==> src/rtl/memory_project_pkg.sv <==
// Shared memory-path defaults and the readout scan state encoding.
package memory_project_pkg;

  localparam int DEFAULT_ADDRESSBITS = 10;
  localparam int DEFAULT_DATABITS    = 32;

  typedef enum logic [1:0] {
    IDLE,
    WAIT,
    ISSUE,
    DRAIN
  } scan_state_t;

endpackage

==> src/rtl/readout_fifo.sv <==
// Output buffer for the scanner; pop data is combinational from the head entry.
// Push is dropped only when full without a simultaneous pop; push+pop is legal at any occupancy.
module readout_fifo #(
  parameter int WIDTH = 42,
  parameter int DEPTH = 4
) (
  input  logic                     clock,
  input  logic                     resetN,
  input  logic                     push,
  input  logic [WIDTH-1:0]         pushData,
  input  logic                     pop,
  output logic [WIDTH-1:0]         popData,
  output logic [$clog2(DEPTH):0]   count,
  output logic                     full,
  output logic                     empty
);

  localparam int AW = $clog2(DEPTH);
  localparam int CW = AW + 1;

  logic [WIDTH-1:0] mem [DEPTH];
  logic [AW-1:0]    wrPtr;
  logic [AW-1:0]    rdPtr;
  logic             doPush;
  logic             doPop;

  assign empty   = (count == '0);
  assign full    = (count == CW'(DEPTH));
  assign doPop   = pop && !empty;
  assign doPush  = push && (!full || doPop);
  assign popData = mem[rdPtr];

  always_ff @(posedge clock or negedge resetN) begin
    if (!resetN) begin
      wrPtr <= '0;
      rdPtr <= '0;
      count <= '0;
      for (int i = 0; i < DEPTH; i++) mem[i] <= '0;
    end else begin
      if (doPush) begin
        mem[wrPtr] <= pushData;
        wrPtr      <= wrPtr + AW'(1);
      end
      if (doPop) rdPtr <= rdPtr + AW'(1);
      case ({doPush, doPop})
        2'b10:   count <= count + CW'(1);
        2'b01:   count <= count - CW'(1);
        default: count <= count;
      endcase
    end
  end

endmodule

==> src/rtl/storage_readout_scanner.sv <==
// Sweeps storage once per startScan and streams non-zero words (ascending address) out valid/ready.
// First beat >= READLATENCY+1 cycles after the first strobe; reads stall on FIFO credit. Option: HIT_COUNT_EN.
module storage_readout_scanner
  import memory_project_pkg::*;
#(
  parameter int ADDRESSBITS = DEFAULT_ADDRESSBITS,
  parameter int DATABITS    = DEFAULT_DATABITS,
  parameter int READLATENCY = 2,
  parameter int OUTDEPTH    = 4
) (
  input  logic                   clock,
  input  logic                   resetN,
  input  logic                   startScan,
  input  logic                   readReady,
  output logic                   memReadEnable,
  output logic [ADDRESSBITS-1:0] memAddress,
  input  logic [DATABITS-1:0]    memData,
  output logic                   outValid,
  input  logic                   outReady,
  output logic [DATABITS-1:0]    outData,
  output logic [ADDRESSBITS-1:0] outAddress,
  output logic                   scanBusy,
  output logic                   scanDone
`ifdef HIT_COUNT_EN
  ,
  output logic [ADDRESSBITS:0]   hitCount
`endif
);

  localparam logic [ADDRESSBITS-1:0] LAST_ADDR = '1;
  localparam int FCW = $clog2(OUTDEPTH) + 1;
  localparam int CW  = $clog2(OUTDEPTH + READLATENCY + 1) + 1;
  localparam int FW  = DATABITS + ADDRESSBITS;

  scan_state_t            state, nextState;
  logic [ADDRESSBITS-1:0] counter;
  logic [READLATENCY-1:0] pipeValid;
  logic [ADDRESSBITS-1:0] pipeAddr [READLATENCY];
  logic                   issue, startAccept, credit, pipeBusy;
  logic                   fifoPush, fifoEmpty, fifoFull;
  logic [FCW-1:0]         fifoCount;
  logic [CW-1:0]          inFlight;
  logic [FW-1:0]          popData;

  // Every read in flight already owns a FIFO slot, so the FIFO can never overflow.
  always_comb begin
    inFlight = '0;
    for (int i = 0; i < READLATENCY; i++) inFlight = inFlight + CW'(pipeValid[i]);
  end

  assign credit      = (CW'(fifoCount) + inFlight + CW'(1)) <= CW'(OUTDEPTH);
  assign pipeBusy    = |pipeValid;
  assign startAccept = (state == IDLE) && startScan;

  always_comb begin
    nextState = state;
    issue     = 1'b0;
    scanDone  = 1'b0;
    unique case (state)
      IDLE:  if (startScan) nextState = WAIT;
      WAIT:  if (readReady) nextState = ISSUE;
      ISSUE: if (readReady && credit) begin
               issue = 1'b1;
               if (counter == LAST_ADDR) nextState = DRAIN;
             end
      DRAIN: if (!pipeBusy && fifoEmpty) begin
               scanDone  = 1'b1;
               nextState = IDLE;
             end
      default: nextState = IDLE;
    endcase
  end

  always_ff @(posedge clock or negedge resetN) begin
    if (!resetN) begin
      state   <= IDLE;
      counter <= '0;
    end else begin
      state <= nextState;
      if (startAccept) counter <= '0;
      else if (issue && counter != LAST_ADDR) counter <= counter + ADDRESSBITS'(1);
    end
  end

  // Address tags travel alongside the storage latency so they meet memData on the landing beat.
  always_ff @(posedge clock or negedge resetN) begin
    if (!resetN) begin
      pipeValid <= '0;
      for (int i = 0; i < READLATENCY; i++) pipeAddr[i] <= '0;
    end else begin
      pipeValid[0] <= issue;
      pipeAddr[0]  <= counter;
      for (int i = 1; i < READLATENCY; i++) begin
        pipeValid[i] <= pipeValid[i-1];
        pipeAddr[i]  <= pipeAddr[i-1];
      end
    end
  end

  assign fifoPush = pipeValid[READLATENCY-1] && (memData != '0);

  readout_fifo #(
    .WIDTH(FW),
    .DEPTH(OUTDEPTH)
  ) u_fifo (
    .clock    (clock),
    .resetN   (resetN),
    .push     (fifoPush),
    .pushData ({memData, pipeAddr[READLATENCY-1]}),
    .pop      (outReady),
    .popData  (popData),
    .count    (fifoCount),
    .full     (fifoFull),
    .empty    (fifoEmpty)
  );

  assert property (@(posedge clock) disable iff (!resetN) !(fifoFull && fifoPush));

  assign memReadEnable         = issue;
  assign memAddress            = counter;
  assign outValid              = !fifoEmpty;
  assign {outData, outAddress} = popData;
  assign scanBusy              = (state != IDLE) && !scanDone;

`ifdef HIT_COUNT_EN
  always_ff @(posedge clock or negedge resetN) begin
    if (!resetN) hitCount <= '0;
    else if (startAccept) hitCount <= '0;
    else if (fifoPush) hitCount <= hitCount + (ADDRESSBITS+1)'(1);
  end
`endif

endmodule

==> config.mk <==
export PLATFORM = asap7
export DESIGN_NAME = storage_readout_scanner
export DESIGN_NICKNAME = d
export VERILOG_FILES = /design/src/rtl/memory_project_pkg.sv /design/src/rtl/readout_fifo.sv /design/src/rtl/storage_readout_scanner.sv
export SDC_FILE = /design/constraint.sdc
export NUM_CORES = 1
export LEC_CHECK = 0
export BUFFER_PORTS_ARGS = -buffer_cell BUFx2_ASAP7_75t_R
export CORE_MARGIN = 0.75
export CORE_UTILIZATION = 39
export CORNER = BC
export DETAILED_ROUTE_END_ITERATION = 8
export PLACE_DENSITY = 0.62
export SLEW_MARGIN = 15
export SYNTH_ARGS = -nofsm -noshare
export SYNTH_HDL_FRONTEND = slang
export SYNTH_SLANG_ARGS = --single-unit
==> constraint.sdc <==
# times in ps, capacitances in fF
create_clock -name clock -period 470 [get_ports clock]
set_clock_uncertainty 20 [all_clocks]
set_input_delay 70.5 -clock clock [delete_from_list [all_inputs] [get_ports clock]]
set_output_delay 70.5 -clock clock [all_outputs]
set_load 5 [all_outputs]
==> run_summary.xml, run 1 <==
<?xml version="1.0" encoding="UTF-8"?>
<metrics>
  <group name="yosys">
    <metric name="ys.flop_type" unit="">DFFASRHQNx1_ASAP7_75t_R</metric>
    <metric name="netlist-cell-type-count" unit="">33</metric>
    <metric name="synth_compound_area_share" unit="%">21.8</metric>
    <metric name="synth.yosys.seq_area_share" unit="%">51.5</metric>
    <metric name="synthesis.instances" unit="">993</metric>
    <metric name="post_synth_and_or_nand_nor_area_fraction" unit="%">18.7</metric>
    <metric name="asyncSetResetFlopFracSynth" unit="%">100</metric>
    <metric name="dominant_combinational_cell_family_by_area_after_synthesis" unit="">compound AO/OA/AOI/OAI gates</metric>
    <metric name="yosys_warnings" unit="">1</metric>
    <metric name="syn-mean-instance-area" unit="um^2">0.155</metric>
    <metric name="synth-seq-cells" unit="">209</metric>
    <metric name="synth_xor_xnor_area_share" unit="%">0.938</metric>
    <metric name="post_synth_fa_ha_maj_area_fraction" unit="%">0.0853</metric>
    <metric name="synth_area" unit="um^2">154</metric>
  </group>
  <group name="cts">
    <metric name="htree_levels" unit="">1</metric>
    <metric name="cts_tree" unit="">built</metric>
    <metric name="post_cts_resize_count" unit="">0</metric>
    <metric name="ctsRootBufferMaster" unit="">BUFx4_ASAP7_75t_R</metric>
    <metric name="clock_latency" unit="ps">71</metric>
    <metric name="clk_path_buf_depth" unit="">3</metric>
    <metric name="cts_num_sinks" unit="">209</metric>
    <metric name="cts-buffers-inserted" unit="">25</metric>
    <metric name="clkTransAtPathRegs" unit="ps">12</metric>
  </group>
  <group name="detailed_routing">
    <metric name="dr_total_vias" unit="">10100</metric>
    <metric name="detail_route.wirelength.m2" unit="um">1240</metric>
    <metric name="wirelength" unit="um">3150</metric>
    <metric name="detailedRoute.firstPassIterationCount" unit="">3</metric>
    <metric name="route.detailed.drc" unit="">0</metric>
    <metric name="antenna_violating_nets_post_route" unit="">0</metric>
    <metric name="routed_wire_length_per_instance" unit="um">2.15</metric>
    <metric name="wl_m4" unit="um">297</metric>
    <metric name="m3_wirelength" unit="um">1550</metric>
    <metric name="first_iter_violations" unit="">232</metric>
    <metric name="ratio_of_routed_vias_to_standard_cells" unit="">6.88</metric>
  </group>
  <group name="die">
    <metric name="chipHeight" unit="um">21.4</metric>
    <metric name="start_util" unit="%">39.4</metric>
    <metric name="dieArea" unit="um^2">456</metric>
    <metric name="floorplan.io_pins" unit="">93</metric>
    <metric name="die-width" unit="um">21.4</metric>
    <metric name="placement_rows" unit="">73</metric>
    <metric name="floorplan.core_area" unit="um^2">391</metric>
  </group>
  <group name="critical_path">
    <metric name="worst_setup_path_end_kind" unit="">output pin</metric>
    <metric name="critPathMaxFanout" unit="">127</metric>
    <metric name="worstSetupStartpointType" unit="">flip-flop</metric>
    <metric name="worst-setup-path-type" unit="">reg2out</metric>
    <metric name="cp_data_arrival_time" unit="ps">324</metric>
    <metric name="critPathRequiredTime" unit="ps">380</metric>
  </group>
  <group name="timing">
    <metric name="final.min_clock_period" unit="ps">415</metric>
    <metric name="grt_setup_unrepaired" unit="">false</metric>
    <metric name="final_worst_slack" unit="ps">55.4</metric>
    <metric name="max-slew-margin-rel" unit="%">29.1</metric>
    <metric name="tightestPinTransition" unit="ps">227</metric>
    <metric name="max_freq" unit="MHz">2410</metric>
    <metric name="setup_viol" unit="">0</metric>
    <metric name="min_period_over_period" unit="%">88.2</metric>
    <metric name="final-max-slew-violation-count" unit="">0</metric>
    <metric name="setup_tns" unit="ps">0</metric>
    <metric name="report.final.hold_viol_count" unit="">0</metric>
  </group>
  <group name="run">
    <metric name="cap_viol_max_count" unit="">0</metric>
  </group>
  <group name="finish">
    <metric name="num-nets-final" unit="">1340</metric>
    <metric name="diodes" unit="">0</metric>
    <metric name="area.growth.synth_to_final" unit="%">15.7</metric>
    <metric name="final_layout_size_suffix_gt1_share" unit="%">31.5</metric>
    <metric name="final_cell_area" unit="um^2">178</metric>
    <metric name="mostFrequentLayoutCells" unit="">DFFASRHQNx1_ASAP7_75t_R (209), TIEHIx1_ASAP7_75t_R (209), BUFx2_ASAP7_75t_R (136)</metric>
  </group>
  <group name="place">
    <metric name="buffers_added_on_ports" unit="">92</metric>
    <metric name="gp_congestion" unit="">0.561</metric>
    <metric name="dp_hpwl" unit="um">1970</metric>
    <metric name="dp_slack" unit="ps">99.4</metric>
    <metric name="post_dp_cell_area" unit="um^2">169</metric>
  </group>
  <group name="power_and_ir_drop">
    <metric name="max-vdd-ir-drop" unit="V">0.00405</metric>
    <metric name="finalPower" unit="uW">3840</metric>
    <metric name="p_per_area" unit="nW/um^2">21600</metric>
    <metric name="leakage_power_figure" unit="uW">0.0847</metric>
  </group>
  <group name="global_routing">
    <metric name="grt_overflow" unit="">0</metric>
    <metric name="grtUsageTotal" unit="%">8.35</metric>
    <metric name="wire_length_of_the_first_global_routing_pass" unit="um">4940</metric>
    <metric name="first_global_vias" unit="">9223</metric>
    <metric name="grt_start_max_net_pins" unit="">128</metric>
  </group>
  <group name="run_status">
    <metric name="run_status" unit="">finished, final reports clean</metric>
  </group>
  <group name="worst_hold_path">
    <metric name="holdCritPathClass" unit="">in2reg</metric>
  </group>
</metrics>
-- cell families after synthesis --
group,count (synthesis)
AO/OA/AOI/OAI,313
adder cells (fa/ha/maj),1
other,1
buffers and inverters,151
XOR/XNOR,9
AND/OR/NAND/NOR,309
flip-flops,209
-- critical path, cell delays in order (launching register included) --
cell and delay [ps]:
DFFASRHQNx1_ASAP7_75t_R 48, BUFx6f_ASAP7_75t_R 47, OA211x2_ASAP7_75t_R 57, AO21x1_ASAP7_75t_R 18
BUFx2_ASAP7_75t_R 20
-- worst paths after layout --
kind	start	to	slack (ps)	cells past startpoint
worst max-delay path	u_fifo.rdPtr[0]$_DFFE_PN0P_	outData[16]	55	4
worst min-delay path	memData[25]	u_fifo.mem[77]$_DFFE_PN0P_	3	3
worst min register to register	pipeAddr[10]$_DFF_PN0_	pipeAddr[0]$_DFF_PN0_	10	1
min in group asynchronous	resetN	u_fifo.mem[152]$_DFFE_PN0P_	11	3
max in group asynchronous	resetN	memAddress[8]$_DFFE_PN0P_	309	4
worst max register to register	u_fifo.count[1]$_DFFE_PN0P_	u_fifo.mem[149]$_DFFE_PN0P_	146	7
-- state kept, by name (all words and copies together), names as in the netlist --
register / flops
memAddress: 10
pipeAddr: 20
pipeValid: 2
state: 2
u_fifo.count: 3
u_fifo.mem: 168
u_fifo.rdPtr: 2
u_fifo.wrPtr: 2
-- Yosys cell counts (7+ instances only) --
| library cell | n | share of area [%] |
|---|---|---|
| OA211x2_ASAP7_75t_R | 44 | 3.3 |
| OAI21x1_ASAP7_75t_R | 110 | 8.3 |
| OA21x2_ASAP7_75t_R | 23 | 1.5 |
| BUFx2_ASAP7_75t_R | 34 | 1.6 |
| AO21x1_ASAP7_75t_R | 79 | 4.5 |
| AND3x1_ASAP7_75t_R | 9 | 0.51 |
| AOI21x1_ASAP7_75t_R | 26 | 2.0 |
| NOR2x1_ASAP7_75t_R | 35 | 2.0 |
| XNOR2x2_ASAP7_75t_R | 9 | 0.94 |
| OR4x1_ASAP7_75t_R | 11 | 0.73 |
| BUFx3_ASAP7_75t_R | 11 | 0.63 |
| AND2x2_ASAP7_75t_R | 58 | 3.3 |
| NAND2x2_ASAP7_75t_R | 19 | 1.8 |
| BUFx12f_ASAP7_75t_R | 7 | 1.2 |
| OR2x2_ASAP7_75t_R | 43 | 2.4 |
| DFFASRHQNx1_ASAP7_75t_R | 209 | 51 |
| BUFx4f_ASAP7_75t_R | 7 | 0.53 |
| AO21x2_ASAP7_75t_R | 28 | 1.9 |
| INVx1_ASAP7_75t_R | 86 | 2.4 |
| NAND2x1_ASAP7_75t_R | 114 | 6.5 |
-- per-layer routing --
metal  track usage, %  part of all wire [%]
M7                  0                     0
M3               16.9                    49
M6                  0                     0
M2               20.7                    39
M4               2.05                   9.4
M5               1.26                   2.1
-- metrics by stage --
stage,hold slack (ps),instances,utilization [%]
finish,3.40,1468,45.6
global route,0.382,1468,45.6
CTS,0.138,1466,45.5
detailed placement,11.3,1387,43.2
global placement,10.9,1387,43.2
floorplan,10.8,1201,-
-- area by class of cell --
type | instances | area, um^2
Clock buffer | 44 | 6.52
Timing Repair Buffer | 140 | 11.0
Tap cell | 146 | 4.26
Fill cell | 1977 | 213
Multi-Input combinational cell | 632 | 63.9
Inverter | 86 | 3.78
Tie cell | 209 | 9.14
Clock inverter | 2 | 0.146
Sequential cell | 209 | 79.2
-- timing repair --
item | in CTS | in global routing
hold endpoints to repair | 90 | 6
hold buffers | 33 | 2
setup buffers | 0 | 0
setup endpoints to repair | 0 | 0
-- where the power goes --
| part | switching (uW) | total (uW) | internal [uW] |
|---|---|---|---|
| Clock | 239 | 584 | 345 |
| Sequential | 269 | 1430 | 1160 |
| Combinational | 993 | 1840 | 842 |
Note: power is estimated with default switching activity, not from simulation.
==> run 2: changes to the inputs <==
- CORE_UTILIZATION: 39 -> 45
- PLACE_DENSITY: 0.62 -> 0.69
- SLEW_MARGIN: 15 -> 30
==> run_summary.xml, run 2 (synthesis gave the netlist of run 1 again) <==
<?xml version="1.0" encoding="UTF-8"?>
<metrics>
  <group name="run_status">
    <metric name="run_status" unit="">complete, but fails checks</metric>
    <metric name="violations" unit="">max-slew violations</metric>
  </group>
  <group name="critical_path">
    <metric name="critical-path-slowest-cell" unit="">OA211x2_ASAP7_75t_R</metric>
    <metric name="critical_path.n_buffers_inverters" unit="">2</metric>
    <metric name="worst-setup-path-type" unit="">reg2out</metric>
    <metric name="r2r_setup_slack" unit="ps">133</metric>
    <metric name="critPathRequiredTime" unit="ps">380</metric>
    <metric name="critPathTopFamily" unit="">compound AO/OA/AOI/OAI gates</metric>
    <metric name="reg2reg_to" unit="">u_fifo.mem[74]$_DFFE_PN0P_</metric>
    <metric name="timing.critical_path.slowest_cell_delay" unit="ps">69</metric>
    <metric name="worstSetupStartpointType" unit="">flip-flop</metric>
    <metric name="worst_setup_path_end_kind" unit="">output pin</metric>
    <metric name="critical_path.cell_chain" unit="">BUFx6f -&gt; OA211x2 -&gt; AO21x1 -&gt; BUFx2</metric>
    <metric name="critPathMaxFanout" unit="">127</metric>
    <metric name="worst_r2r_path_depth" unit="">7</metric>
    <metric name="cp_data_arrival_time" unit="ps">361</metric>
    <metric name="r2r_start" unit="">u_fifo.count[1]$_DFFE_PN0P_</metric>
  </group>
  <group name="global_routing">
    <metric name="grt_overflow" unit="">0</metric>
    <metric name="first_global_vias" unit="">9353</metric>
    <metric name="grt_start_max_net_pins" unit="">128</metric>
    <metric name="grtUsageTotal" unit="%">8.95</metric>
    <metric name="wire_length_of_the_first_global_routing_pass" unit="um">4760</metric>
  </group>
  <group name="place">
    <metric name="post_dp_cell_area" unit="um^2">169</metric>
    <metric name="gp_congestion" unit="">0.546</metric>
    <metric name="dp_hpwl" unit="um">1860</metric>
    <metric name="buffers_added_on_ports" unit="">92</metric>
    <metric name="dp_slack" unit="ps">88.7</metric>
  </group>
  <group name="die">
    <metric name="floorplan.io_pins" unit="">93</metric>
    <metric name="placement_rows" unit="">68</metric>
    <metric name="die-width" unit="um">20.0</metric>
    <metric name="chipHeight" unit="um">20.0</metric>
    <metric name="start_util" unit="%">45.4</metric>
    <metric name="dieArea" unit="um^2">400</metric>
    <metric name="floorplan.core_area" unit="um^2">339</metric>
  </group>
  <group name="power_and_ir_drop">
    <metric name="switching_fraction_of_total_power" unit="%">38.8</metric>
    <metric name="internal_power_of_the_cells" unit="uW">2350</metric>
    <metric name="leakage_power_figure" unit="uW">0.0849</metric>
    <metric name="p_comb_share" unit="%">47.8</metric>
    <metric name="clkPwrFrac" unit="%">15.0</metric>
    <metric name="power_switching" unit="uW">1490</metric>
    <metric name="max-vdd-ir-drop" unit="V">0.00594</metric>
    <metric name="power.share.sequential" unit="%">37.1</metric>
    <metric name="p_per_area" unit="nW/um^2">21600</metric>
  </group>
  <group name="cts">
    <metric name="cts-buffers-inserted" unit="">25</metric>
    <metric name="clkTransAtPathRegs" unit="ps">12</metric>
    <metric name="cts_tree" unit="">built</metric>
    <metric name="post_cts_setup_buffers" unit="">0</metric>
    <metric name="post_cts_resize_count" unit="">0</metric>
    <metric name="cts_hold_buf" unit="">33</metric>
    <metric name="cts_num_sinks" unit="">209</metric>
    <metric name="clk_path_buf_depth" unit="">3</metric>
    <metric name="ctsRootBufferMaster" unit="">BUFx4_ASAP7_75t_R</metric>
    <metric name="clock_latency" unit="ps">73</metric>
    <metric name="htree_levels" unit="">1</metric>
  </group>
  <group name="timing">
    <metric name="final-max-slew-violation-count" unit="">29</metric>
    <metric name="min_period_over_period" unit="%">96.0</metric>
    <metric name="max-slew-margin-rel" unit="%">-4.01</metric>
    <metric name="grt_setup_unrepaired" unit="">false</metric>
    <metric name="tightestPinTransition" unit="ps">333</metric>
    <metric name="report.final.hold_viol_count" unit="">0</metric>
    <metric name="setup_tns" unit="ps">0</metric>
    <metric name="setup_viol" unit="">0</metric>
    <metric name="final_worst_slack" unit="ps">19.0</metric>
    <metric name="max_freq" unit="MHz">2220</metric>
    <metric name="final.min_clock_period" unit="ps">451</metric>
  </group>
  <group name="finish">
    <metric name="fill_cell_instance_count_of_the_final_layout" unit="">1806</metric>
    <metric name="num-nets-final" unit="">1344</metric>
    <metric name="largest_reg_flops" unit="">168</metric>
    <metric name="area.growth.synth_to_final" unit="%">15.6</metric>
    <metric name="final_cell_area" unit="um^2">178</metric>
    <metric name="mostFrequentLayoutCells" unit="">DFFASRHQNx1_ASAP7_75t_R (209), TIEHIx1_ASAP7_75t_R (209), BUFx2_ASAP7_75t_R (134)</metric>
    <metric name="final_layout_size_suffix_gt1_share" unit="%">31.6</metric>
    <metric name="diodes" unit="">0</metric>
    <metric name="seqCellArea" unit="um^2">79.2</metric>
    <metric name="max_flop_register" unit="">u_fifo.mem</metric>
    <metric name="multiInputGateArea" unit="um^2">63.9</metric>
  </group>
  <group name="detailed_routing">
    <metric name="detailedRoute.firstPassIterationCount" unit="">3</metric>
    <metric name="wirelength" unit="um">2920</metric>
    <metric name="routed_wire_length_per_instance" unit="um">2.00</metric>
    <metric name="ratio_of_routed_vias_to_standard_cells" unit="">6.79</metric>
    <metric name="route.detailed.drc" unit="">0</metric>
    <metric name="dr_total_vias" unit="">9913</metric>
    <metric name="first_iter_violations" unit="">219</metric>
    <metric name="antenna_violating_nets_post_route" unit="">0</metric>
  </group>
  <group name="worst_hold_path">
    <metric name="holdCritPathClass" unit="">in2async</metric>
  </group>
  <group name="run">
    <metric name="cap_viol_max_count" unit="">0</metric>
  </group>
</metrics>
## run 2: routing by layer
layer  GRT usage [%]  up-vias  wire length, um
M5              1.61        0               72
M4              1.79       78              265
M6                 0        0                0
M1                 -     3691                -
M2              22.4     5639             1150
M3              18.0      505             1430
M7                 0        -                0
## run 2: cell type report
class,instances,area share [%]
sequential,209,44.5
clock inverter,2,0.0983
tap,136,2.23
timing repair buffer,144,6.42
clock buffer,42,3.56
multi-input combinational,632,35.9
inverter,86,2.12
tie,209,5.14
## run 2: worst max-delay path by stage
stage	startpoint	to	slack, ps	depth (start not counted)
2_1_floorplan	memData[4]	u_fifo.mem[139]$_DFFE_PN0P_	193	9
6_report	u_fifo.rdPtr[0]$_DFFE_PN0P_	outAddress[2]	19	4
4_1_cts	u_fifo.rdPtr[1]$_DFFE_PN0P_	outData[13]	65	4
3_3_place_gp	memData[21]	u_fifo.mem[75]$_DFFE_PN0P_	92	8
3_5_place_dp	memData[4]	u_fifo.mem[75]$_DFFE_PN0P_	89	8
5_1_grt	u_fifo.rdPtr[0]$_DFFE_PN0P_	outData[30]	84	5
## run 2: stage by stage
step / total power, uW / hold slack (ps) / instances / utilization, %
after detailed placement: 3260 / 11.1 / 1380 / 49.7
after global placement: 3240 / 11.0 / 1380 / 49.7
after floorplan: 2940 / 10.8 / 1201 / -
after CTS: 3840 / 0.453 / 1457 / 52.4
after global routing: 3960 / 3.60 / 1460 / 52.5
final: 3840 / 1.58 / 1460 / 52.5
## run 2: power groups by stage
| stage | Sequential (uW) | Clock (uW) | Combinational [uW] |
|---|---|---|---|
| floorplan | 1410 | 0 | 1530 |
| global placement | 1440 | 0 | 1810 |
| detailed placement | 1440 | 0 | 1820 |
| CTS | 1430 | 584 | 1830 |
| global route | 1450 | 606 | 1910 |
| finish | 1420 | 578 | 1840 |
==> run 3: changes to the inputs <==
- RECOVER_POWER: not set -> 100
==> run_summary.xml, run 3 (synthesis gave the netlist of run 1 again) <==
<?xml version="1.0" encoding="UTF-8"?>
<metrics>
  <group name="place">
    <metric name="gp_congestion" unit="">0.546</metric>
    <metric name="dp_hpwl" unit="um">1860</metric>
    <metric name="placedCellCount" unit="">1380</metric>
    <metric name="buffers_added_on_ports" unit="">92</metric>
  </group>
  <group name="timing">
    <metric name="tightestPinTransition" unit="ps">320</metric>
    <metric name="grt_setup_unrepaired" unit="">false</metric>
    <metric name="max_freq" unit="MHz">2250</metric>
    <metric name="setup_viol" unit="">0</metric>
    <metric name="setup_tns" unit="ps">0</metric>
    <metric name="final-max-slew-violation-count" unit="">4</metric>
    <metric name="report.final.hold_viol_count" unit="">0</metric>
    <metric name="max-slew-margin-rel" unit="%">-0.131</metric>
    <metric name="final.min_clock_period" unit="ps">444</metric>
    <metric name="min_period_over_period" unit="%">94.4</metric>
  </group>
  <group name="power_and_ir_drop">
    <metric name="switching_fraction_of_total_power" unit="%">38.7</metric>
    <metric name="p_per_area" unit="nW/um^2">21700</metric>
    <metric name="power_switching" unit="uW">1490</metric>
    <metric name="p_comb_share" unit="%">47.9</metric>
    <metric name="leakage_power_figure" unit="uW">0.0836</metric>
    <metric name="clkPwrFrac" unit="%">15.0</metric>
    <metric name="internal_power_of_the_cells" unit="uW">2360</metric>
    <metric name="power.share.sequential" unit="%">37.1</metric>
    <metric name="max-vdd-ir-drop" unit="V">0.00593</metric>
    <metric name="finalPower" unit="uW">3840</metric>
  </group>
  <group name="detailed_routing">
    <metric name="routed_wire_length_per_instance" unit="um">2.01</metric>
    <metric name="first_iter_violations" unit="">207</metric>
    <metric name="top_signal_layer_used" unit="">M5</metric>
    <metric name="detail_route.wirelength.m2" unit="um">1160</metric>
    <metric name="wirelength" unit="um">2930</metric>
    <metric name="m3_wirelength" unit="um">1430</metric>
    <metric name="antenna_violating_nets_post_route" unit="">0</metric>
    <metric name="route.detailed.drc" unit="">0</metric>
    <metric name="wl_m4" unit="um">260</metric>
    <metric name="dr_total_vias" unit="">10000</metric>
    <metric name="detailedRoute.firstPassIterationCount" unit="">3</metric>
    <metric name="ratio_of_routed_vias_to_standard_cells" unit="">6.86</metric>
  </group>
  <group name="worst_hold_path">
    <metric name="hold_path.startpoint" unit="">memData[6]</metric>
    <metric name="holdCritPathClass" unit="">in2reg</metric>
    <metric name="hold-path-endpoint" unit="">u_fifo.mem[58]$_DFFE_PN0P_</metric>
    <metric name="cell_depth_of_the_worst_min_delay_path" unit="">4</metric>
  </group>
  <group name="cts">
    <metric name="cts_num_sinks" unit="">209</metric>
    <metric name="ctsRootBufferMaster" unit="">BUFx4_ASAP7_75t_R</metric>
    <metric name="cts_tree" unit="">built</metric>
    <metric name="cts-buffers-inserted" unit="">25</metric>
    <metric name="clkTransAtPathRegs" unit="ps">12</metric>
    <metric name="htree_levels" unit="">1</metric>
    <metric name="clk_path_buf_depth" unit="">3</metric>
    <metric name="clock_latency" unit="ps">72</metric>
    <metric name="post_cts_setup_buffers" unit="">0</metric>
  </group>
  <group name="critical_path">
    <metric name="worstSetupStartpointType" unit="">flip-flop</metric>
    <metric name="worst_r2r_path_depth" unit="">7</metric>
    <metric name="r2r_setup_slack" unit="ps">74</metric>
    <metric name="r2r_start" unit="">u_fifo.count[1]$_DFFE_PN0P_</metric>
    <metric name="critPathRequiredTime" unit="ps">380</metric>
    <metric name="worst_setup_path_end_kind" unit="">output pin</metric>
    <metric name="critPathMaxFanout" unit="">127</metric>
    <metric name="cp_data_arrival_time" unit="ps">353</metric>
    <metric name="reg2reg_to" unit="">u_fifo.mem[74]$_DFFE_PN0P_</metric>
    <metric name="worst-setup-path-type" unit="">reg2out</metric>
  </group>
  <group name="finish">
    <metric name="area.growth.synth_to_final" unit="%">15.1</metric>
    <metric name="final_layout_size_suffix_gt1_share" unit="%">30.9</metric>
    <metric name="num-nets-final" unit="">1344</metric>
    <metric name="max_flop_register" unit="">u_fifo.mem</metric>
    <metric name="mostFrequentLayoutCells" unit="">DFFASRHQNx1_ASAP7_75t_R (209), TIEHIx1_ASAP7_75t_R (209), BUFx2_ASAP7_75t_R (146)</metric>
    <metric name="largest_reg_flops" unit="">168</metric>
    <metric name="final-instance-count-excl-fill" unit="">1460</metric>
    <metric name="diodes" unit="">0</metric>
  </group>
  <group name="global_routing">
    <metric name="grt_start_max_net_pins" unit="">128</metric>
    <metric name="grtUsageTotal" unit="%">8.95</metric>
    <metric name="first_global_vias" unit="">9353</metric>
    <metric name="grt_overflow" unit="">0</metric>
    <metric name="wire_length_of_the_first_global_routing_pass" unit="um">4760</metric>
  </group>
  <group name="die">
    <metric name="start_util" unit="%">45.4</metric>
    <metric name="chipHeight" unit="um">20.0</metric>
    <metric name="placement_rows" unit="">68</metric>
    <metric name="floorplan.core_area" unit="um^2">339</metric>
    <metric name="floorplan.io_pins" unit="">93</metric>
    <metric name="die-width" unit="um">20.0</metric>
    <metric name="dieArea" unit="um^2">400</metric>
  </group>
  <group name="run_status">
    <metric name="violations" unit="">max-capacitance violations, max-slew violations</metric>
    <metric name="run_status" unit="">complete, but fails checks</metric>
  </group>
  <group name="run">
    <metric name="cap_viol_max_count" unit="">1</metric>
  </group>
</metrics>
-- run 3: cell count changes in the layout (fill, tap and decap cells not counted), moves of 5 or more --
cell	change
NAND2x1_ASAP7_75t_R	+5
NAND2x2_ASAP7_75t_R	-5
BUFx3_ASAP7_75t_R	-5
BUFx2_ASAP7_75t_R	+12
BUFx6f_ASAP7_75t_R	-6
-- run 3: final cells by class --
type / count / area (um^2)
Multi-Input combinational cell: 632 / 63.5
Fill cell: 1822 / 162
Clock inverter: 2 / 0.175
Clock buffer: 42 / 6.33
Tie cell: 209 / 9.14
Sequential cell: 209 / 79.2
Inverter: 86 / 3.78
Timing Repair Buffer: 144 / 10.9
Tap cell: 136 / 3.97
-- run 3: layer usage --
metal,GRT usage [%],vias to the layer above
M7,0,-
M6,0,0
M5,1.61,0
M4,1.79,79
M3,18.0,542
M2,22.4,5709
M1,-,3691
-- run 3: timing repair --
action | CTS | global route
hold buffers | 33 | 1
endpoints found under the hold margin | 77 | 1
resized for setup | 0 | 0
-- run 3: power by group through the flow --
stage	Sequential, uW	Combinational, uW	Clock, uW
3_3_place_gp	1440	1810	0
6_report	1430	1840	578
4_1_cts	1430	1830	584
3_5_place_dp	1440	1820	0
5_1_grt	1450	1910	606
2_1_floorplan	1410	1530	0
-- run 3: per-stage QoR --
stage | setup WS [ps] | hold WS (ps) | util, % | area (um^2)
finish | 26.2 | 9.13 | 52.2 | 177
global route | 64.8 | 5.95 | 52.2 | 177
CTS | 64.6 | 0.453 | 52.4 | 178
detailed placement | 88.7 | 11.1 | 49.7 | 169
global placement | 91.9 | 11.0 | 49.7 | 169
floorplan | 193 | 10.8 | - | 163
-- run 3: worst max-delay path by stage --
stage | depth (start not counted) | slack, ps | startpoint | to
finish | 4 | 26 | u_fifo.rdPtr[0]$_DFFE_PN0P_ | outData[19]
global route | 7 | 65 | u_fifo.count[1]$_DFFE_PN0P_ | u_fifo.mem[71]$_DFFE_PN0P_
CTS | 4 | 65 | u_fifo.rdPtr[1]$_DFFE_PN0P_ | outData[13]
detailed placement | 8 | 89 | memData[4] | u_fifo.mem[75]$_DFFE_PN0P_
global placement | 8 | 92 | memData[21] | u_fifo.mem[75]$_DFFE_PN0P_
floorplan | 9 | 193 | memData[4] | u_fifo.mem[139]$_DFFE_PN0P_
-- run 3: worst max-delay path, cell delays in order (launching register included) --
cell	delay (ps)
DFFASRHQNx1_ASAP7_75t_R	48
BUFx6f_ASAP7_75t_R	31
OA211x2_ASAP7_75t_R	67
AO21x1_ASAP7_75t_R	18
BUFx2_ASAP7_75t_R	20
